The PDK used here is IHP SG13G2 with a modified .lib file: the timing, capacitance and power values were changed, while the .lef, .gds and wire RC files are unchanged. All results below are for the modified .lib, and differ from what the original PDK gives.

<file path="config.mk">
export PLATFORM = ihp-sg13g2
export DESIGN_NAME = mod_mem_access_unit
export DESIGN_NICKNAME = d
export VERILOG_FILES = /design/src/rtl/mod_mem_access_unit.sv
export SDC_FILE = /design/constraint.sdc
export NUM_CORES = 1
export LEC_CHECK = 0
export ABC_AREA = 1
export BUFFER_PORTS_ARGS = -buffer_cell sg13g2_buf_2
export CORE_UTILIZATION = 47
export CTS_CLUSTER_DIAMETER = 100
export DETAILED_ROUTE_END_ITERATION = 6
export LIB_FILES = /design/modified/sg13g2_stdcell_typ_1p20V_25C.lib
export PLACE_DENSITY = 0.78
export SLEW_MARGIN = 10
export SYNTH_ARGS = -nofsm -noshare
export SYNTH_HDL_FRONTEND = slang
export SYNTH_SLANG_ARGS = --single-unit
</file>
<file path="constraint.sdc">
create_clock -name clk_i -period 1.6 [get_ports clk_i]
set_input_delay 0.24 -clock clk_i [delete_from_list [all_inputs] [get_ports clk_i]]
set_output_delay 0.24 -clock clk_i [all_outputs]
set_load 0.05 [all_outputs]
</file>
<file path="src/rtl/mod_mem_access_unit.sv">
// Single-outstanding load/store unit: byte enables, word-aligned req/gnt bus access, load extension, timeout.
// Define MEM_MISALIGNED_TRAP_EN to fault misaligned halfword/word accesses without touching the bus.

`ifndef XLEN
`define XLEN 32
`endif
`ifndef FUNCT3_WIDTH
`define FUNCT3_WIDTH 3
`endif
`ifndef FUNCT3_LB
`define FUNCT3_LB 3'b000
`endif
`ifndef FUNCT3_LH
`define FUNCT3_LH 3'b001
`endif
`ifndef FUNCT3_LW
`define FUNCT3_LW 3'b010
`endif
`ifndef FUNCT3_LBU
`define FUNCT3_LBU 3'b100
`endif
`ifndef FUNCT3_LHU
`define FUNCT3_LHU 3'b101
`endif
`ifndef FUNCT3_SB
`define FUNCT3_SB 3'b000
`endif
`ifndef FUNCT3_SH
`define FUNCT3_SH 3'b001
`endif
`ifndef FUNCT3_SW
`define FUNCT3_SW 3'b010
`endif

module mod_mem_access_unit #(
   parameter int unsigned TIMEOUT_CYCLES = 255
) (
   input  logic                     clk_i,
   input  logic                     rst_ni,
   input  logic                     req_valid_i,
   output logic                     req_ready_o,
   input  logic                     req_we_i,
   input  logic [`FUNCT3_WIDTH-1:0] funct3_i,
   input  logic [`XLEN-1:0]         addr_i,
   input  logic [`XLEN-1:0]         wdata_i,
   output logic                     rsp_valid_o,
   output logic [`XLEN-1:0]         rsp_rdata_o,
   output logic                     rsp_fault_o,
   output logic                     rsp_misaligned_o,
   output logic                     bus_req_o,
   output logic                     bus_we_o,
   output logic [`XLEN-1:0]         bus_addr_o,
   output logic [`XLEN-1:0]         bus_wdata_o,
   output logic [3:0]               bus_be_o,
   input  logic                     bus_gnt_i,
   input  logic                     bus_rvalid_i,
   input  logic [`XLEN-1:0]         bus_rdata_i
);

`ifdef MEM_MISALIGNED_TRAP_EN
   localparam bit TRAP_EN = 1'b1;
`else
   localparam bit TRAP_EN = 1'b0;
`endif

   localparam int unsigned CNT_W = $clog2(TIMEOUT_CYCLES);
   // The access times out in the cycle where the counter would step onto TIMEOUT_CYCLES-1.
   localparam logic [CNT_W-1:0] CNT_LAST = CNT_W'(TIMEOUT_CYCLES - 2);

   typedef enum logic [1:0] {S_IDLE, S_REQ, S_WAIT, S_RESP} state_t;

   state_t                    state_q, state_d;
   logic                      we_q;
   logic [`FUNCT3_WIDTH-1:0]  funct3_q;
   logic [1:0]                off_q;
   logic [`XLEN-1:0]          addr_q;
   logic [`XLEN-1:0]          wdata_q;
   logic [3:0]                be_q;
   logic [CNT_W-1:0]          cnt_q;
   logic [`XLEN-1:0]          rdata_q;
   logic                      fault_q;
   logic                      misaligned_q;

   logic                      acc_legal;
   logic                      acc_misaligned;
   logic [3:0]                be_dec;
   logic                      timeout;

   function automatic logic [`XLEN-1:0] extract(input logic [`FUNCT3_WIDTH-1:0] f3,
                                                 input logic [1:0] off,
                                                 input logic [`XLEN-1:0] word);
      logic [7:0]  b;
      logic [15:0] h;
      b = word[{off, 3'b000} +: 8];
      h = (off != 2'b00) ? word[31:16] : word[15:0];
      case (f3)
         `FUNCT3_LB:  extract = {{(`XLEN-8){b[7]}}, b};
         `FUNCT3_LH:  extract = {{(`XLEN-16){h[15]}}, h};
         `FUNCT3_LBU: extract = {{(`XLEN-8){1'b0}}, b};
         `FUNCT3_LHU: extract = {{(`XLEN-16){1'b0}}, h};
         default:     extract = word;
      endcase
   endfunction

   // NOTE: every signal driven in always_comb gets a default first, so no path can infer a latch.
   always_comb begin
      acc_legal      = 1'b0;
      be_dec         = 4'b1111;
      // Store encodings SB/SH/SW coincide with LB/LH/LW.
      case (funct3_i)
         `FUNCT3_LB, `FUNCT3_LH, `FUNCT3_LW: acc_legal = 1'b1;
         `FUNCT3_LBU, `FUNCT3_LHU:           acc_legal = !req_we_i;
         default:                            acc_legal = 1'b0;
      endcase
      case (funct3_i[1:0])
         2'b00:   be_dec = 4'b0001 << addr_i[1:0];
         2'b01:   be_dec = (addr_i[1:0] != 2'b00) ? 4'b1100 : 4'b0011;
         default: be_dec = 4'b1111;
      endcase
      acc_misaligned = TRAP_EN &&
                       (((funct3_i[1:0] == 2'b01) && addr_i[0]) ||
                        ((funct3_i[1:0] == 2'b10) && (addr_i[1:0] != 2'b00)));
   end

   assign timeout = (cnt_q >= CNT_LAST);

   always_comb begin
      state_d = state_q;
      case (state_q)
         S_IDLE: if (req_valid_i) state_d = (!acc_legal || acc_misaligned) ? S_RESP : S_REQ;
         S_REQ:  if (bus_gnt_i || timeout) state_d = bus_gnt_i ? S_WAIT : S_RESP;
         S_WAIT: if (bus_rvalid_i || timeout) state_d = S_RESP;
         S_RESP: state_d = S_IDLE;
         default: state_d = S_IDLE;
      endcase
   end

   // NOTE: sequential state uses non-blocking assignments so every register samples pre-edge values.
   always_ff @(posedge clk_i) begin
      if (!rst_ni) begin
         state_q      <= S_IDLE;
         we_q         <= 1'b0;
         funct3_q     <= '0;
         off_q        <= '0;
         addr_q       <= '0;
         wdata_q      <= '0;
         be_q         <= '0;
         cnt_q        <= '0;
         rdata_q      <= '0;
         fault_q      <= 1'b0;
         misaligned_q <= 1'b0;
      end else begin
         state_q <= state_d;
         case (state_q)
            S_IDLE: if (req_valid_i) begin
               we_q         <= req_we_i;
               funct3_q     <= funct3_i;
               off_q        <= addr_i[1:0];
               addr_q       <= {addr_i[`XLEN-1:2], 2'b00};
               wdata_q      <= wdata_i;
               be_q         <= be_dec;
               cnt_q        <= '0;
               rdata_q      <= '0;
               fault_q      <= !acc_legal || acc_misaligned;
               misaligned_q <= acc_legal && acc_misaligned;
            end
            S_REQ: begin
               if (!bus_gnt_i && timeout) fault_q <= 1'b1;
               if (state_d != S_RESP) cnt_q <= cnt_q + CNT_W'(1);
            end
            S_WAIT: begin
               if (bus_rvalid_i) begin
                  if (!we_q) rdata_q <= extract(funct3_q, off_q, bus_rdata_i);
               end else if (timeout) begin
                  fault_q <= 1'b1;
               end
               if (state_d != S_RESP) cnt_q <= cnt_q + CNT_W'(1);
            end
            default: ;
         endcase
      end
   end

   assign req_ready_o      = (state_q == S_IDLE);
   assign bus_req_o        = (state_q == S_REQ);
   assign rsp_valid_o      = (state_q == S_RESP);
   assign rsp_rdata_o      = rdata_q;
   assign rsp_fault_o      = fault_q;
   assign rsp_misaligned_o = TRAP_EN ? misaligned_q : 1'b0;
   assign bus_we_o         = we_q;
   assign bus_addr_o       = addr_q;
   assign bus_wdata_o      = wdata_q;
   assign bus_be_o         = be_q;

endmodule

</file>
<file path="ihp-sg13g2_excerpts/config.mk">
# Excerpt of ihp-sg13g2/config.mk
# A value set with ?= is a default, which the design's own settings replace.
export DONT_USE_CELLS += \
sg13g2_lgcp_1 \
sg13g2_sighold \
sg13g2_slgcp_1 \
sg13g2_dfrbp_2
export CORE_MARGIN ?= 17.5
export PLACE_DENSITY ?= 0.65
export MIN_ROUTING_LAYER    ?= Metal2
export MAX_ROUTING_LAYER    ?= Metal5
</file>
<file path="ihp-sg13g2_excerpts/tech.lef">
# Excerpt of ihp-sg13g2/lef/sg13g2_tech.lef
LAYER Metal1
  TYPE ROUTING ;
  DIRECTION HORIZONTAL ;
  PITCH 0.42 ;
  WIDTH 0.16 ;
END Metal1
LAYER Metal2
  TYPE ROUTING ;
  DIRECTION VERTICAL ;
  PITCH 0.48 ;
  WIDTH 0.20 ;
END Metal2
LAYER Metal3
  TYPE ROUTING ;
  DIRECTION HORIZONTAL ;
  PITCH 0.42 ;
  WIDTH 0.20 ;
END Metal3
LAYER Metal4
  TYPE ROUTING ;
  DIRECTION VERTICAL ;
  PITCH 0.48 ;
  WIDTH 0.20 ;
END Metal4
LAYER Metal5
  TYPE ROUTING ;
  DIRECTION HORIZONTAL ;
  PITCH 0.42 ;
  WIDTH 0.20 ;
END Metal5
# Excerpt of ihp-sg13g2/lef/sg13g2_stdcell.lef
SITE CoreSite
  CLASS CORE ;
  SIZE 0.48 BY 3.78 ;
END CoreSite
</file>
<file path="ihp-sg13g2_excerpts/setRC.tcl">
# Excerpt of ihp-sg13g2/setRC.tcl
# kohm/um and pF/um, for estimates until the routed wires are extracted.
set_layer_rc -layer Metal2 -resistance 2.53519E-03 -capacitance 1.69121E-04
set_layer_rc -layer Metal3 -resistance 1.54329E-03 -capacitance 1.82832E-04
set_layer_rc -layer Metal4 -resistance 6.31424E-04 -capacitance 1.66454E-04
set_layer_rc -layer Metal5 -resistance 6.84051E-04 -capacitance 8.57431E-05
set_wire_rc -signal -resistance 2.07259E-03 -capacitance 1.73072E-04
set_wire_rc -clock -resistance 2.48603E-03 -capacitance 1.44812E-04
</file>
<file path="ihp-sg13g2_excerpts/modified/cells.lib">
/* modified .lib (not the original values) */
/* Excerpt of the modified library that the flow read. Cells: for some kinds of gate, the type with
   the most instances after synthesis of run 1. Some cells of the worst setup path after layout of
   run 1 are included. Some of that path's arcs have their delay table, with only the index points
   near the path's slews and loads. The other tables are samples, cut to their first index points.
   Other cells, attributes and tables are omitted. */
/* /design/modified/sg13g2_stdcell_typ_1p20V_25C.lib (modified) */
library (sg13g2_stdcell_typ_1p20V_25C) {
  delay_model : table_lookup;
  capacitive_load_unit (1,pf);
  leakage_power_unit : "1pW";
  time_unit : "1ns";
  voltage_unit : "1V";
  input_threshold_pct_fall : 50;
  input_threshold_pct_rise : 50;
  nom_voltage : 1.2;
  output_threshold_pct_fall : 50;
  output_threshold_pct_rise : 50;
  slew_lower_threshold_pct_fall : 20;
  slew_lower_threshold_pct_rise : 20;
  slew_upper_threshold_pct_fall : 80;
  slew_upper_threshold_pct_rise : 80;
  power_lut_template (POWER_7x7ds1) {
    variable_1 : input_transition_time;
    variable_2 : total_output_net_capacitance;
  }
  lu_table_template (TIMING_DELAY_7x7ds1) {
    variable_1 : input_net_transition;
    variable_2 : total_output_net_capacitance;
  }
  power_lut_template (passive_POWER_7x1ds1) {
    variable_1 : input_transition_time;
  }
  cell (sg13g2_a21oi_1) {
    area : 9.072;
    cell_leakage_power : 104.174;
    pin (Y) {
      direction : "output";
      function : "!((A1*A2)+B1)";
      timing () {
        related_pin : "A1";
        timing_sense : negative_unate;
        timing_type : combinational;
        cell_fall (TIMING_DELAY_7x7ds1) {
          index_1 ("0.0186, 0.0966");
          index_2 ("0.001, 0.0234, 0.039");
          values ( \
            "0.0592308, 0.201416, 0.297455", \
            "0.102949, 0.264431, 0.361337" \
          );
        }
      }
    }
    pin (A1) {
      direction : "input";
      capacitance : 0.00274267;
    }
    pin (A2) {
      direction : "input";
      capacitance : 0.00277504;
    }
    pin (B1) {
      direction : "input";
      capacitance : 0.00261924;
    }
  }
  cell (sg13g2_and2_1) {
    area : 9.072;
    cell_leakage_power : 115.592;
    pin (X) {
      direction : "output";
      function : "(A*B)";
      timing () {
        related_pin : "A";
        timing_sense : positive_unate;
        timing_type : combinational;
        cell_rise (TIMING_DELAY_7x7ds1) {
          index_1 ("0.0186, 0.0966");
          index_2 ("0.001, 0.0234");
          values ( \
            "0.0716013, 0.145889", \
            "0.106366, 0.181705" \
          );
        }
      }
    }
    pin (A) {
      direction : "input";
      capacitance : 0.00269511;
    }
    pin (B) {
      direction : "input";
      capacitance : 0.00268829;
    }
  }
  cell (sg13g2_buf_1) {
    area : 7.2576;
    cell_leakage_power : 155.547;
    pin (X) {
      direction : "output";
      function : "A";
      timing () {
        related_pin : "A";
        timing_sense : positive_unate;
        timing_type : combinational;
        cell_rise (TIMING_DELAY_7x7ds1) {
          index_1 ("0.0186, 0.0966, 0.174");
          index_2 ("0.001, 0.0234");
          values ( \
            "0.0820065, 0.19027", \
            "0.136908, 0.246226", \
            "0.17125, 0.281785" \
          );
        }
      }
    }
    pin (A) {
      direction : "input";
      capacitance : 0.00201442;
    }
  }
  cell (sg13g2_dfrbpq_1) {
    area : 48.9888;
    cell_leakage_power : 862.772;
    pin (Q) {
      direction : "output";
      function : "IQ";
    }
    pin (CLK) {
      direction : "input";
      capacitance : 0.00315744;
      internal_power () {
        rise_power (passive_POWER_7x1ds1) {
          index_1 ("0.0186, 0.0966, 0.174");
          values ( \
            "0.0111573, 0.0107671, 0.0107938" \
          );
        }
      }
    }
    pin (D) {
      direction : "input";
      capacitance : 0.00161837;
    }
    pin (RESET_B) {
      direction : "input";
      capacitance : 0.00579879;
    }
    ff (IQ,IQN) {
      clear : "RESET_B'";
      clocked_on : "CLK";
      next_state : "D";
    }
  }
  cell (sg13g2_dfrbpq_2) {
    area : 50.8032;
    pin (Q) {
      direction : "output";
      function : "IQ";
      timing () {
        related_pin : "CLK";
        timing_sense : non_unate;
        timing_type : rising_edge;
        cell_rise (TIMING_DELAY_7x7ds1) {
          index_1 ("0.0186, 0.0966");
          index_2 ("0.001, 0.0468, 0.078");
          values ( \
            "0.175853, 0.251207, 0.296944", \
            "0.215279, 0.290624, 0.336327" \
          );
        }
      }
    }
    pin (CLK) {
      direction : "input";
      capacitance : 0.00316813;
    }
    pin (D) {
      direction : "input";
      capacitance : 0.00162254;
    }
    pin (RESET_B) {
      direction : "input";
      capacitance : 0.00584902;
    }
    ff (IQ,IQN) {
      clear : "RESET_B'";
      clocked_on : "CLK";
      next_state : "D";
    }
  }
  cell (sg13g2_inv_1) {
    area : 5.4432;
    cell_leakage_power : 64.8933;
    pin (Y) {
      direction : "output";
      function : "!(A)";
      timing () {
        related_pin : "A";
        timing_sense : negative_unate;
        timing_type : combinational;
        cell_rise (TIMING_DELAY_7x7ds1) {
          index_1 ("0.0186, 0.0966");
          index_2 ("0.001, 0.0234");
          values ( \
            "0.0203591, 0.0840479", \
            "0.0394351, 0.126105" \
          );
        }
      }
      internal_power () {
        related_pin : "A";
        rise_power (POWER_7x7ds1) {
          index_1 ("0.0186, 0.0966, 0.174");
          index_2 ("0.001, 0.0234, 0.039");
          values ( \
            "0.00208017, 0.00267497, 0.00266679", \
            "0.00207955, 0.00234386, 0.00244889", \
            "0.00233092, 0.00226756, 0.002331" \
          );
        }
      }
    }
    pin (A) {
      direction : "input";
      capacitance : 0.00249468;
    }
  }
  cell (sg13g2_nand2_1) {
    area : 7.2576;
    cell_leakage_power : 85.3079;
    pin (Y) {
      direction : "output";
      function : "!(A*B)";
    }
    pin (A) {
      direction : "input";
      capacitance : 0.00317452;
    }
    pin (B) {
      direction : "input";
      capacitance : 0.00327593;
    }
  }
  cell (sg13g2_nand2_2) {
    area : 10.8864;
    pin (Y) {
      direction : "output";
      function : "!(A*B)";
      timing () {
        related_pin : "B";
        timing_sense : negative_unate;
        timing_type : combinational;
        cell_fall (TIMING_DELAY_7x7ds1) {
          index_1 ("0.0186, 0.0966, 0.174");
          index_2 ("0.001, 0.0468");
          values ( \
            "0.0610424, 0.242397", \
            "0.104387, 0.309678", \
            "0.128722, 0.367099" \
          );
        }
      }
    }
    pin (A) {
      direction : "input";
      capacitance : 0.00615078;
    }
    pin (B) {
      direction : "input";
      capacitance : 0.00628444;
    }
  }
  cell (sg13g2_nor2_1) {
    area : 7.2576;
    cell_leakage_power : 74.6312;
    pin (Y) {
      direction : "output";
      function : "!(A+B)";
      timing () {
        related_pin : "B";
        timing_sense : negative_unate;
        timing_type : combinational;
        cell_fall (TIMING_DELAY_7x7ds1) {
          index_1 ("0.0186, 0.0966, 0.174, 0.3294");
          index_2 ("0.001, 0.0234");
          values ( \
            "0.031153, 0.104712", \
            "0.061339, 0.170089", \
            "0.0774519, 0.218903", \
            "0.0977943, 0.291894" \
          );
        }
      }
      internal_power () {
        related_pin : "B";
        rise_power (POWER_7x7ds1) {
          index_1 ("0.0186, 0.0966");
          index_2 ("0.001, 0.0234");
          values ( \
            "0.00339231, 0.0040268", \
            "0.00326562, 0.00364214" \
          );
        }
      }
    }
    pin (A) {
      direction : "input";
      capacitance : 0.00237173;
    }
    pin (B) {
      direction : "input";
      capacitance : 0.00227687;
    }
  }
  cell (sg13g2_nor2_2) {
    area : 10.8864;
    pin (Y) {
      direction : "output";
      function : "!(A+B)";
      timing () {
        related_pin : "B";
        timing_sense : negative_unate;
        timing_type : combinational;
        cell_rise (TIMING_DELAY_7x7ds1) {
          index_1 ("0.0186, 0.0966, 0.174");
          index_2 ("0.001, 0.0234, 0.039");
          values ( \
            "0.0441065, 0.14103, 0.205864", \
            "0.0732506, 0.189204, 0.255493", \
            "0.0882473, 0.22949, 0.301644" \
          );
        }
      }
    }
    pin (A) {
      direction : "input";
      capacitance : 0.00452659;
    }
    pin (B) {
      direction : "input";
      capacitance : 0.00437137;
    }
  }
  cell (sg13g2_nor2b_2) {
    area : 12.7008;
    pin (Y) {
      direction : "output";
      function : "!(A+!B_N)";
      timing () {
        related_pin : "B_N";
        timing_sense : positive_unate;
        timing_type : combinational;
        cell_fall (TIMING_DELAY_7x7ds1) {
          index_1 ("0.0186, 0.0966");
          index_2 ("0.001, 0.0468");
          values ( \
            "0.0994704, 0.184283", \
            "0.151713, 0.238016" \
          );
        }
      }
    }
    pin (A) {
      direction : "input";
      capacitance : 0.00442389;
    }
    pin (B_N) {
      direction : "input";
      capacitance : 0.00209077;
    }
  }
  cell (sg13g2_o21ai_1) {
    area : 9.072;
    cell_leakage_power : 122.841;
    pin (Y) {
      direction : "output";
      function : "!((A1+A2)*B1)";
      timing () {
        related_pin : "A1";
        timing_sense : negative_unate;
        timing_type : combinational;
        cell_rise (TIMING_DELAY_7x7ds1) {
          index_1 ("0.0186, 0.0966, 0.174");
          index_2 ("0.001, 0.0234");
          values ( \
            "0.104273, 0.348858", \
            "0.148743, 0.39941", \
            "0.177659, 0.442673" \
          );
        }
      }
    }
    pin (A1) {
      direction : "input";
      capacitance : 0.00269724;
    }
    pin (A2) {
      direction : "input";
      capacitance : 0.00267248;
    }
    pin (B1) {
      direction : "input";
      capacitance : 0.0025677;
    }
  }
  cell (sg13g2_tiehi) {
    area : 7.2576;
    cell_leakage_power : 58.0661;
    pin (L_HI) {
      direction : "output";
      function : "1";
    }
  }
  cell (sg13g2_xnor2_1) {
    area : 14.5152;
    cell_leakage_power : 288.255;
    pin (Y) {
      direction : "output";
      function : "!(A^B)";
      timing () {
        related_pin : "A";
        timing_sense : non_unate;
        timing_type : combinational;
        cell_rise (TIMING_DELAY_7x7ds1) {
          index_1 ("0.0186, 0.0966, 0.174");
          index_2 ("0.001, 0.0234, 0.039");
          values ( \
            "0.0990009, 0.339275, 0.502952", \
            "0.149127, 0.397821, 0.56216", \
            "0.180266, 0.448388, 0.614146" \
          );
        }
      }
    }
    pin (A) {
      direction : "input";
      capacitance : 0.00590288;
    }
    pin (B) {
      direction : "input";
      capacitance : 0.00534273;
    }
  }
}
</file>
# results with the modified .lib
# Cells and area after synthesis of run 1, for the excerpt's cell types
[synth_cell_usage]
columns = ["lib_cell", "n", "area_um2"]
rows = [
  ["nor2_1", 250, 1814.4],
  ["dfrbpq_1", 115, 5633.7],
  ["inv_1", 61, 332.0],
  ["a21oi_1", 29, 263.1],
  ["buf_1", 29, 210.5],
  ["nor2_2", 21, 228.6],
  ["and2_1", 18, 163.3],
  ["nor2b_2", 7, 88.9],
  ["nand2_1", 6, 43.5],
  ["xnor2_1", 3, 43.5],
  ["nand2_2", 1, 10.9],
  ["o21ai_1", 1, 9.1],
  ["tiehi", 1, 7.3],
  ["other types (13)", 190, 1978.7],
  ["all cells", 732, 10827.5],
]

# Worst setup path after layout of run 1, arc by arc
# Extracted parasitics: loads include the wires, and delays are computed at the effective capacitance, not at the whole load.
[layout_launch]
kind = "reg2reg"
launch_clk_at_ns = 0.6208
[layout_arcs]
columns = ["lib_cell", "pins", "edge_in_out", "input_wire_delay_ns", "in_slew_ns", "output_load_pF", "arc_delay_ns", "out_arrival_ns"]
rows = [
  ["dfrbpq_2", "CLK to Q", "rise to rise", 0.0000, 0.0403, 0.0122, 0.2052, 0.8260],
  ["nand2_2", "B to Y", "rise to fall", 0.0002, 0.0405, 0.0105, 0.1120, 0.9382],
  ["nand2b_1", "A_N to Y", "fall to fall", 0.0001, 0.0812, 0.0090, 0.2233, 1.1617],
  ["nor2_2", "B to Y", "fall to rise", 0.0001, 0.1202, 0.0178, 0.1705, 1.3323],
  ["buf_1", "A to X", "rise to rise", 0.0004, 0.1466, 0.0065, 0.1860, 1.5186],
  ["buf_1", "A to X", "rise to rise", 0.0001, 0.0653, 0.0119, 0.1678, 1.6865],
  ["a21oi_1", "A1 to Y", "rise to fall", 0.0002, 0.0949, 0.0070, 0.1450, 1.8318],
  ["nor2_1", "B to Y", "fall to rise", 0.0001, 0.1104, 0.0068, 0.1402, 1.9721],
  ["nor2_1", "B to Y", "rise to fall", 0.0001, 0.1216, 0.0045, 0.0851, 2.0573],
  ["nor2b_2", "B_N to Y", "fall to fall", 0.0000, 0.0752, 0.0090, 0.1525, 2.2098],
  ["nor2_2", "B to Y", "fall to rise", 0.0001, 0.0460, 0.0065, 0.0799, 2.2898],
  ["nor2b_1", "A to Y", "rise to fall", 0.0001, 0.0684, 0.0040, 0.0633, 2.3532],
]
[layout_path_end]
arrival_ns = 2.3532
required_ns = 2.1019
path_slack_ns = -0.2513

# results with the modified .lib
==> results.json, run 1 <==
{
  "status": "complete, but fails checks",
  "violations": "fanout limit, setup timing",
  "finalSetupViolations": 93,
  "worst-path-stages": 11,
  "taps": 0,
  "postRouteWirelength_mm": 39.1,
  "post_dp_cell_area_sq_um": 14200,
  "finalPower_mw": 12.8,
  "p_per_area_nw_per_um2": 698,
  "grt_usage_pct": 12.5,
  "port_buffers": 207,
  "cp-start-kind": "flip-flop",
  "finalInstanceArea_sq_um": 18300,
  "finalHoldViolCount": 0,
  "drive_gt1_share_pct": 38.4,
  "coreArea_sq_um": 22300,
  "stdcell_count": 1290,
  "dieArea_sq_um": 34900,
  "syn_area_per_cell_sq_um": 14.8,
  "ys_warn_count": 1,
  "cp.arrival_ns": 2.35,
  "combPwrFrac_pct": 20.4,
  "clkPwrFrac_pct": 45.5,
  "seq_power_share_pct": 34.1,
  "num_rows": 39,
  "gr-total-overflow": 0,
  "grt_pass1_vias": 6897,
  "hpwl_mm": 21.3,
  "clkTransAtPathRegs_ns": 0.04,
  "grt_pass1_wl_mm": 49.3,
  "slew_headroom_pct": 88.3,
  "cpPeakStageDelay_ns": 0.22,
  "clockBufferDepth": 3,
  "drv_fanout": 1,
  "dp.cells": 1125,
  "synth_top_area_cell": "dfrbpq_1",
  "ff2ff_setup_slack_ns": -0.25,
  "p_sw_mw": 2.69,
  "grt_max_degree": 17,
  "ant_nets": 0,
  "ys_ff_latch": 115,
  "cts.sinks": 115,
  "yosys-top-cells-count": "nor2_1 (250), dfrbpq_1 (115), nor3_1 (106), inv_1 (61)",
  "antenna_found_initial": 0,
  "gp_congestion": 0.573,
  "htree_levels": 5,
  "fin_crit_sh_pct": 116,
  "whs_path_depth": 5,
  "timing.max_cap.violations": 0,
  "syn_inst": 732,
  "cts_root_buf": "buf_8",
  "cp_num_buf_inv": 2,
  "vdd_drop_max_uv": 11900,
  "crit_type": "flip-flop to flip-flop",
  "antennaDiodeCount": 0,
  "dr.pass1.iters": 5,
  "final_max_slew_viol_count": 0,
  "fin_crit_ns": 1.85,
  "r2r_cells": 11,
  "syn_area_sq_um": 10800,
  "synth_most_common_cell": "nor2_1",
  "crit_fanout": 3,
  "vias": 7548,
  "drcViolationCount": 0,
  "yosysTopAreaCellShare_pct": 52.0,
  "synth.area.top_cells": "dfrbpq_1 (52%), nor2_1 (17%), nor3_1 (8.9%)",
  "max_freq_mhz": 540,
  "die_w_um": 187,
  "setup_slack_ns": -0.251,
  "p_int_mw": 10.1,
  "cp-end-kind": "flip-flop",
  "rsz0062_at_grt": "true",
  "worst_pin_slew_ns": 0.295,
  "area_growth_pct": 69.4,
  "synth_flop_cell": "dfrbpq_1",
  "routed_via_density": 5.85,
  "crit_family": "simple AND/OR/NAND/NOR gates",
  "routedWlPerCell_um": 30.3,
  "start_util_pct": 48.6,
  "clock_latency_ns": 0.63,
  "slowest_stage": "nand2b_1",
  "finish.utilization_pct": 82.3,
  "switching_share_pct": 21.1,
  "io_pins": 211,
  "required_ns": 2.10,
  "ys_seq_area_share_pct": 52.0,
  "die_h_um": 187,
  "ys_types": 26,
  "fin_nets": 1383,
  "drt_iter0_markers": 656,
  "tns_ns": -8.22,
  "leakage_nw": 550,
  "finClkSkew_ns": 0.0114,
  "worstPathCellList": "nand2_2 > nand2b_1 > nor2_2 > buf_1 > buf_1 > a21oi_1 > nor2_1 > nor2_1 > nor2b_2 > nor2_2 > nor2b_1",
  "cts_tree": "done",
  "min_path_type": "input pin to flip-flop",
  "numCtsBuffers": 49
}
-- sequential cells by signal (all words and copies together) (netlist names) --
register	count
rsp_rdata_o	32
rsp_fault_o	1
cnt_q	8
off_q	2
funct3_q	3
bus_wdata_o	32
bus_addr_o	30
bus_we_o	1
state_q	2
bus_be_o	4
-- power groups by stage --
| stage | Combinational, mW | Clock [mW] | Sequential (mW) |
|---|---|---|---|
| 2_1_floorplan | 0.834 | 0 | 4.72 |
| 3_3_place_gp | 1.80 | 0 | 4.38 |
| 3_5_place_dp | 1.83 | 0 | 4.39 |
| 4_1_cts | 2.15 | 5.76 | 4.34 |
| 5_1_grt | 2.74 | 5.99 | 4.38 |
| 6_report | 2.61 | 5.82 | 4.37 |
-- layout by cell type, fill, tap and decap left out, types with 54 or more instances in the layout --
cell type      synthesis  layout
buf_2                 11     227
nor2_1               250     198
tiehi                  1     115
dfrbpq_1             115     105
buf_1                 29      94
nor2_2                21      73
nor3_1               106      71
buf_8                  6      67
dlygate4sd3_1          0      67
inv_1                 61      54
-- metal layers --
metal	vias up	track usage, %	routed length [um]
Metal1	3448	-	-
Metal2	3489	33.4	19800
Metal3	593	17.8	14700
Metal4	18	0.644	4430
Metal5	-	0	112
-- path summary, 6_finish.rpt --
check / from / end
min: bus_rdata_i[4] / rsp_rdata_o[4]$_SDFFE_PN0P_
max reg2reg: cnt_q[3]$_SDFFE_PN0P_ / cnt_q[6]$_SDFFE_PN0P_
max: cnt_q[3]$_SDFFE_PN0P_ / cnt_q[6]$_SDFFE_PN0P_
min reg2reg: bus_be_o[2]$_SDFFE_PN0P_ / bus_be_o[2]$_SDFFE_PN0P_
-- worst reg2reg max path: stages, from the launching register on --
cell,delay [ns]
dfrbpq_2,0.21
nand2_2,0.11
nand2b_1,0.22
nor2_2,0.17
buf_1,0.19
buf_1,0.17
a21oi_1,0.15
nor2_1,0.14
nor2_1,0.09
nor2b_2,0.15
nor2_2,0.08
nor2b_1,0.06
-- repair_timing --
| action | CTS | global route |
|---|---|---|
| setup buffers | 11 | 27 |
| pin swaps | 16 | 38 |
| hold endpoints to repair | 71 | 0 |
| endpoints found under the setup margin | 61 | 112 |
| gates resized for setup | 66 | 131 |
| hold buffers | 67 | 0 |
-- through the flow --
| step | setup WS [ns] | hold WS (ns) |
|---|---|---|
| 6_report | -0.251 | 0.0255 |
| 4_1_cts | -0.0906 | 0.00742 |
| 5_1_grt | -0.369 | 0.0133 |
| 3_5_place_dp | -0.317 | 0.342 |
| 2_1_floorplan | -0.0357 | 0.352 |
| 3_3_place_gp | -0.139 | 0.331 |
-- cell type report --
type / count / area (sq um)
clock buffers: 63 / 1700
fillers: 731 / 3940
inverters: 64 / 374
multi-input cells: 501 / 4860
flip-flops and latches: 115 / 5650
tie cells: 118 / 856
repair buffers: 429 / 4900
-- cell families after synthesis --
| group | share of synthesized area [%] |
|---|---|
| AOI/OAI and AO/OA | 6.46 |
| buffers and inverters | 7.98 |
| DFF | 52.0 |
| other | 0.134 |
| xor gates and xnor gates | 0.402 |
| and+or+nand+nor | 33.0 |
(Power assumes the default switching activity.)
==> inputs of run 2 (changes only) <==
--- a/config.mk
+++ b/config.mk
@@ -14,2 +14,4 @@
 export PLACE_DENSITY = 0.78
+export REMOVE_ABC_BUFFERS = 1
+export SKIP_LAST_GASP = 1
 export SLEW_MARGIN = 10
--- a/constraint.sdc
+++ b/constraint.sdc
@@ -3,2 +3,2 @@
 set_output_delay 0.24 -clock clk_i [all_outputs]
-set_load 0.05 [all_outputs]
+set_load 0.005 [all_outputs]
# results with the modified .lib
==> results.json, run 2 (synthesized netlist as in run 1, its figures left out) <==
{
  "crit_type": "flip-flop to flip-flop",
  "dp.cells": 1124,
  "die_h_um": 187,
  "cp.arrival_ns": 2.19,
  "fin_crit_ns": 1.74,
  "finish.utilization_pct": 80.8,
  "fin_crit_sh_pct": 108,
  "start_util_pct": 48.6,
  "grt_pass1_vias": 6877,
  "vdd_drop_max_uv": 9680,
  "wl_metal4_mm": 2.32,
  "slew_headroom_pct": 87.0,
  "finalHoldViolCount": 0,
  "clockBufferDepth": 3,
  "grt_usage_pct": 12.4,
  "finClkSkew_ns": 0.0252,
  "grt_max_degree": 17,
  "p_per_area_nw_per_um2": 674,
  "cts_tree": "done",
  "violations": "fanout limit, setup timing",
  "final_max_slew_viol_count": 0,
  "clkTransAtPathRegs_ns": 0.04,
  "drv_fanout": 1,
  "num_rows": 39,
  "antenna_found_initial": 0,
  "crit_fanout": 7,
  "drt_iter0_markers": 562,
  "status": "complete, but fails checks",
  "min_path_type": "input pin to flip-flop",
  "htree_levels": 5,
  "cp-endpoint": "bus_wdata_o[26]$_SDFFE_PN0P_",
  "leakage_nw": 551,
  "startpoint": "state_q[1]$_SDFF_PN0_",
  "fin_nets": 1363,
  "worst_pin_slew_ns": 0.326,
  "ff2ff_setup_slack_ns": -0.14,
  "finalInstanceArea_sq_um": 18000,
  "timing.max_cap.violations": 0,
  "grt_pass1_wl_mm": 48.5,
  "multi_input_area_sq_um": 4820,
  "r2r_start": "state_q[1]$_SDFF_PN0_",
  "rsz0062_at_grt": "true",
  "antennaDiodeCount": 0,
  "required_ns": 2.05,
  "port_buffers": 207,
  "dieArea_sq_um": 34900,
  "gp_congestion": 0.609,
  "setup_slack_ns": -0.136,
  "postRouteWirelength_mm": 35.5,
  "cts.sinks": 115,
  "final_cell_mix": "buf_2 (228), nor2_1 (206), tiehi (115)",
  "area_growth_pct": 66.4,
  "coreArea_sq_um": 22300,
  "cp-end-kind": "flip-flop",
  "io_pins": 211,
  "drive_gt1_share_pct": 36.9,
  "ant_nets": 0,
  "routedWlPerCell_um": 28.0,
  "routed_via_density": 5.49,
  "die_w_um": 187,
  "nFillCells": 795,
  "max_freq_mhz": 576,
  "finalSetupViolations": 32,
  "gr-total-overflow": 0,
  "post_dp_cell_area_sq_um": 14200,
  "final_common_cell": "buf_2",
  "cts_root_buf": "buf_8",
  "r2r-end": "bus_wdata_o[26]$_SDFFE_PN0P_",
  "r2r_cells": 7,
  "seq_area_sq_um": 5640,
  "taps": 0,
  "stdcell_count": 1269,
  "numCtsBuffers": 49,
  "drcViolationCount": 0,
  "vias": 6973,
  "routed-wl-metal3_mm": 14.8,
  "dr.pass1.iters": 5,
  "wl_metal2_mm": 18.4,
  "clock_latency_ns": 0.65,
  "hpwl_mm": 21.2,
  "finalPower_mw": 12.1,
  "cp-start-kind": "flip-flop"
}
[run 2: cell count changes in the layout (fill, tap and decap cells not counted), moves of 2 or more]
| cell | change |
|---|---|
| nor2_2 | -8 |
| buf_16 | +3 |
| dfrbpq_2 | -4 |
| a21oi_1 | +2 |
| nor2_1 | +8 |
| buf_1 | -10 |
| inv_1 | +2 |
| dfrbpq_1 | +4 |
| a21oi_2 | -2 |
| inv_4 | -2 |
| buf_8 | -15 |
[run 2: worst min-delay path by stage]
stage | start | endpoint | slack (ns) | depth (start not counted)
after floorplan | bus_be_o[0]$_SDFFE_PN0P_ | bus_be_o[0]$_SDFFE_PN0P_ | 0.33 | 2
after global placement | bus_wdata_o[27]$_SDFFE_PN0P_ | bus_wdata_o[27]$_SDFFE_PN0P_ | 0.34 | 2
after detailed placement | bus_be_o[3]$_SDFFE_PN0P_ | bus_be_o[3]$_SDFFE_PN0P_ | 0.34 | 2
after CTS | bus_rdata_i[3] | rsp_rdata_o[3]$_SDFFE_PN0P_ | 0.002 | 5
after global routing | rst_ni | state_q[0]$_SDFF_PN0_ | 0.005 | 3
final | rst_ni | state_q[1]$_SDFF_PN0_ | 0.02 | 3
[run 2: worst max-delay path, cell delays in order (launching register included)]
cell and delay [ns]:
dfrbpq_2 0.22, nor2_2 0.07, nand2_2 0.14, buf_2 0.23, buf_2 0.24, buf_1 0.27
nor2_1 0.12, nor3_1 0.26
[run 2: through the flow]
| step | worst slack [ns] | TNS [ns] | hold WS (ns) |
|---|---|---|---|
| 2_1_floorplan | -2.10 | -156.15 | 0.332 |
| 3_3_place_gp | -0.136 | -1.75 | 0.343 |
| 3_5_place_dp | -0.518 | -25.36 | 0.345 |
| 4_1_cts | -0.0457 | -0.325 | 0.00230 |
| 5_1_grt | -0.202 | -7.58 | 0.00535 |
| 6_report | -0.136 | -1.18 | 0.0186 |
[run 2: final cells by class]
cell class                 instances  area share [%]
inverter                          64            2.07
clock buffer                      62            9.40
timing repair buffer             409            25.7
multi-input combinational        501            26.8
tie                              118            4.75
sequential                       115            31.3
[run 2: what timing repair did]
item	CTS	global route
pin swaps	9	49
hold buffers	66	1
setup buffers	11	8
gates cloned	0	0
endpoints found under the setup margin	81	109
endpoints found under the hold margin	71	2
gates resized for setup	31	125
[run 2: routing by layer]
metal / track usage, % / vias up / part of all wire [%]
Metal3: 18.5 / 321 / 42
Metal2: 31.8 / 3253 / 52
Metal5: 0 / - / 0.059
Metal1: - / 3392 / -
Metal4: 0.734 / 7 / 6.5
[run 2: power by group]
part / internal (mW) / total [mW] / switching [mW]
combinational: 1.19 / 2.03 / 0.838
clock: 4.52 / 5.73 / 1.22
sequential: 4.25 / 4.37 / 0.120
==> inputs of run 3 (changes only) <==
Settings changed: ABC_AREA 1 to not set, ABC_CLOCK_PERIOD_IN_PS set to 1600, CORE_ASPECT_RATIO set to 0.8, PLACE_DENSITY 0.78 to 0.79.
# results with the modified .lib
==> results.json, run 3 <==
{
  "yosys-top-cells-count": "nand2_1 (177), dfrbpq_1 (115), a21oi_1 (84), o21ai_1 (54), a22oi_1 (35)",
  "seq_power_share_pct": 35.4,
  "drv_fanout": 1,
  "leakage_nw": 511,
  "fin_nets": 1278,
  "finalHoldViolCount": 0,
  "clockBufferDepth": 3,
  "cts_root_buf": "buf_8",
  "gr-total-overflow": 0,
  "taps": 0,
  "yosysTopAreaCellShare_pct": 54.5,
  "cp-end-kind": "flip-flop",
  "numCtsBuffers": 49,
  "r2r-end": "bus_wdata_o[29]$_SDFFE_PN0P_",
  "port_buffers": 207,
  "finish.utilization_pct": 87.6,
  "vdd_drop_max_uv": 19300,
  "ys_ff_latch": 115,
  "grt_pass1_vias": 6576,
  "clkTransAtPathRegs_ns": 0.04,
  "min_path_type": "input pin to flip-flop",
  "gp_congestion": 0.601,
  "final_common_cell": "buf_2",
  "finalSetupViolations": 115,
  "timing.max_cap.violations": 0,
  "rsz0062_at_grt": "true",
  "io_pins": 211,
  "required_ns": 2.05,
  "max_freq_mhz": 489,
  "grt_usage_pct": 13.1,
  "synth_flop_cell": "dfrbpq_1",
  "die_w_um": 201,
  "fin_crit_sh_pct": 128,
  "drcViolationCount": 0,
  "post_dp_cell_area_sq_um": 13600,
  "finClkSkew_ns": 0.00782,
  "clkPwrFrac_pct": 47.8,
  "ys_warn_count": 1,
  "dieArea_sq_um": 33600,
  "cts.sinks": 115,
  "coreArea_sq_um": 21200,
  "grt_max_degree": 17,
  "r2r_cells": 10,
  "slew_headroom_pct": 82.7,
  "cts_tree": "done",
  "drive_gt1_share_pct": 46.2,
  "status": "complete, but fails checks",
  "synth_most_common_cell": "nand2_1",
  "crit_fanout": 7,
  "hpwl_mm": 21.2,
  "crit_top_cell": "buf_8",
  "tns_ns": -28.87,
  "p_per_area_nw_per_um2": 650,
  "cpPeakStageDelay_ns": 0.29,
  "antenna_found_initial": 0,
  "p_int_mw": 9.91,
  "drt_iter0_markers": 665,
  "setup_slack_ns": -0.445,
  "finalPower_mw": 12.1,
  "num_rows": 34,
  "dp.cells": 1022,
  "die_h_um": 168,
  "syn_area_per_cell_sq_um": 16.0,
  "place_ws_ns": -0.669,
  "ys_seq_area_share_pct": 54.5,
  "syn_inst": 647,
  "stdcell_count": 1184,
  "ys_types": 34,
  "vias": 7257,
  "worstPathCellList": "buf_8 > buf_8 > inv_8 > nand2_2 > nor2_2 > buf_8 > buf_1 > buf_8 > nand2_2 > a21oi_1",
  "cp.arrival_ns": 2.49,
  "seq_area_sq_um": 5640,
  "violations": "fanout limit, setup timing",
  "start_util_pct": 48.7,
  "timing.hold.ws_ns": 0.0408,
  "dr.pass1.iters": 5,
  "ff2ff_setup_slack_ns": -0.45,
  "area_growth_pct": 80.0,
  "postRouteWirelength_mm": 40.5,
  "final_max_slew_viol_count": 0,
  "switching_share_pct": 18.0,
  "grt_pass1_wl_mm": 49.6,
  "combPwrFrac_pct": 16.8,
  "synth_top_area_cell": "dfrbpq_1",
  "crit_family": "buffers and inverters",
  "final_cell_mix": "buf_2 (217), nand2_2 (120), tiehi (115)",
  "fin_crit_ns": 2.05,
  "crit_type": "flip-flop to flip-flop",
  "syn_area_sq_um": 10300,
  "cp-start-kind": "flip-flop",
  "clock_latency_ns": 0.63,
  "p_sw_mw": 2.17,
  "slowest_stage": "buf_8",
  "antennaDiodeCount": 0,
  "r2r_start": "state_q[1]$_SDFF_PN0_",
  "routedWlPerCell_um": 34.2,
  "htree_levels": 5,
  "ant_nets": 0,
  "worst_pin_slew_ns": 0.435,
  "whs_path_depth": 3,
  "finalInstanceArea_sq_um": 18600,
  "routed_via_density": 6.13,
  "synth.area.top_cells": "dfrbpq_1 (55%), nand2_1 (12%), a21oi_1 (7.4%)",
  "nFillCells": 575,
  "whs_endpoint": "funct3_q[0]$_SDFFE_PN0P_",
  "hp-start": "funct3_i[0]",
  "cp_num_buf_inv": 6,
  "multi_input_area_sq_um": 4830
}
-- run 3: cell types whose count changed after synthesis, sizes merged, moves of 7 or more --
cell    delta
o21ai     +53
nand2b    +15
and2      -16
a21oi     +55
a22oi     +13
nor2b     -20
nor3     -107
nand4      +7
inv       -36
nand2    +173
nor2     -243
-- run 3: area by class of cell --
type,count,share of cell area (%)
Timing Repair Buffer,413,29.0
Inverter,28,0.908
Sequential cell,115,30.3
Tie cell,118,4.61
Clock buffer,62,9.11
Multi-Input combinational cell,448,26.0
-- run 3: logic make-up (layout without fill, tap and decap cells) --
| family | Yosys count | in the layout | share of synthesized area (%) |
|---|---|---|---|
| XOR/XNOR | 1 | 1 | 0.141 |
| other | 2 | 118 | 0.141 |
| AO/OA/AOI/OAI | 189 | 189 | 18.0 |
| buffers and inverters | 82 | 503 | 6.61 |
| AND/OR/NAND/NOR | 255 | 255 | 19.5 |
| flip-flops | 115 | 115 | 54.5 |
| multiplexers | 3 | 3 | 1.11 |
-- run 3: metal layers --
metal | track usage (%) | up-vias | wire length, um
Metal3 | 19.0 | 596 | 15000
Metal1 | - | 3243 | -
Metal4 | 0.935 | 4 | 5050
Metal5 | 0 | - | 16
Metal2 | 33.9 | 3414 | 20400
-- run 3: timing repair --
item / in CTS / in global routing
hold endpoints to repair: 69 / 0
cloned: 0 / 0
resized for setup: 70 / 234
hold buffers: 69 / 0
setup buffers: 14 / 22
setup endpoints to repair: 116 / 116
pin swaps: 23 / 102
-- run 3: how the worst max path moves through the flow --
stage          slack, ns  cells after the start                            to                  start
3_3_place_gp       -0.30                      9  rsp_rdata_o[18]$_SDFFE_PN0P_           bus_rvalid_i
6_report           -0.45                     10  bus_wdata_o[29]$_SDFFE_PN0P_  state_q[1]$_SDFF_PN0_
4_1_cts            -0.19                      7         cnt_q[5]$_SDFFE_PN0P_  cnt_q[2]$_SDFFE_PN0P_
3_5_place_dp       -0.67                      9   bus_addr_o[29]$_SDFFE_PN0P_  state_q[1]$_SDFF_PN0_
5_1_grt            -0.57                     10  bus_wdata_o[29]$_SDFFE_PN0P_  state_q[1]$_SDFF_PN0_
2_1_floorplan      -2.01                      6         cnt_q[1]$_SDFFE_PN0P_  state_q[1]$_SDFF_PN0_
-- run 3: power groups by stage --
stage               Sequential [mW]  Clock [mW]  Combinational [mW]
floorplan                      4.30           0               0.464
global placement               4.29           0                1.11
detailed placement             4.30           0                1.13
CTS                            4.25        5.69                1.40
global route                   4.28        5.94                2.14
finish                         4.27        5.78                2.03
-- run 3: worst reg2reg max path, stage by stage, from the launching register on --
cell and delay (ns):
dfrbpq_2 0.21, buf_8 0.13, buf_8 0.13, inv_8 0.03
nand2_2 0.15, nor2_2 0.27, buf_8 0.29, buf_1 0.22
buf_8 0.18, nand2_2 0.09, a21oi_1 0.17
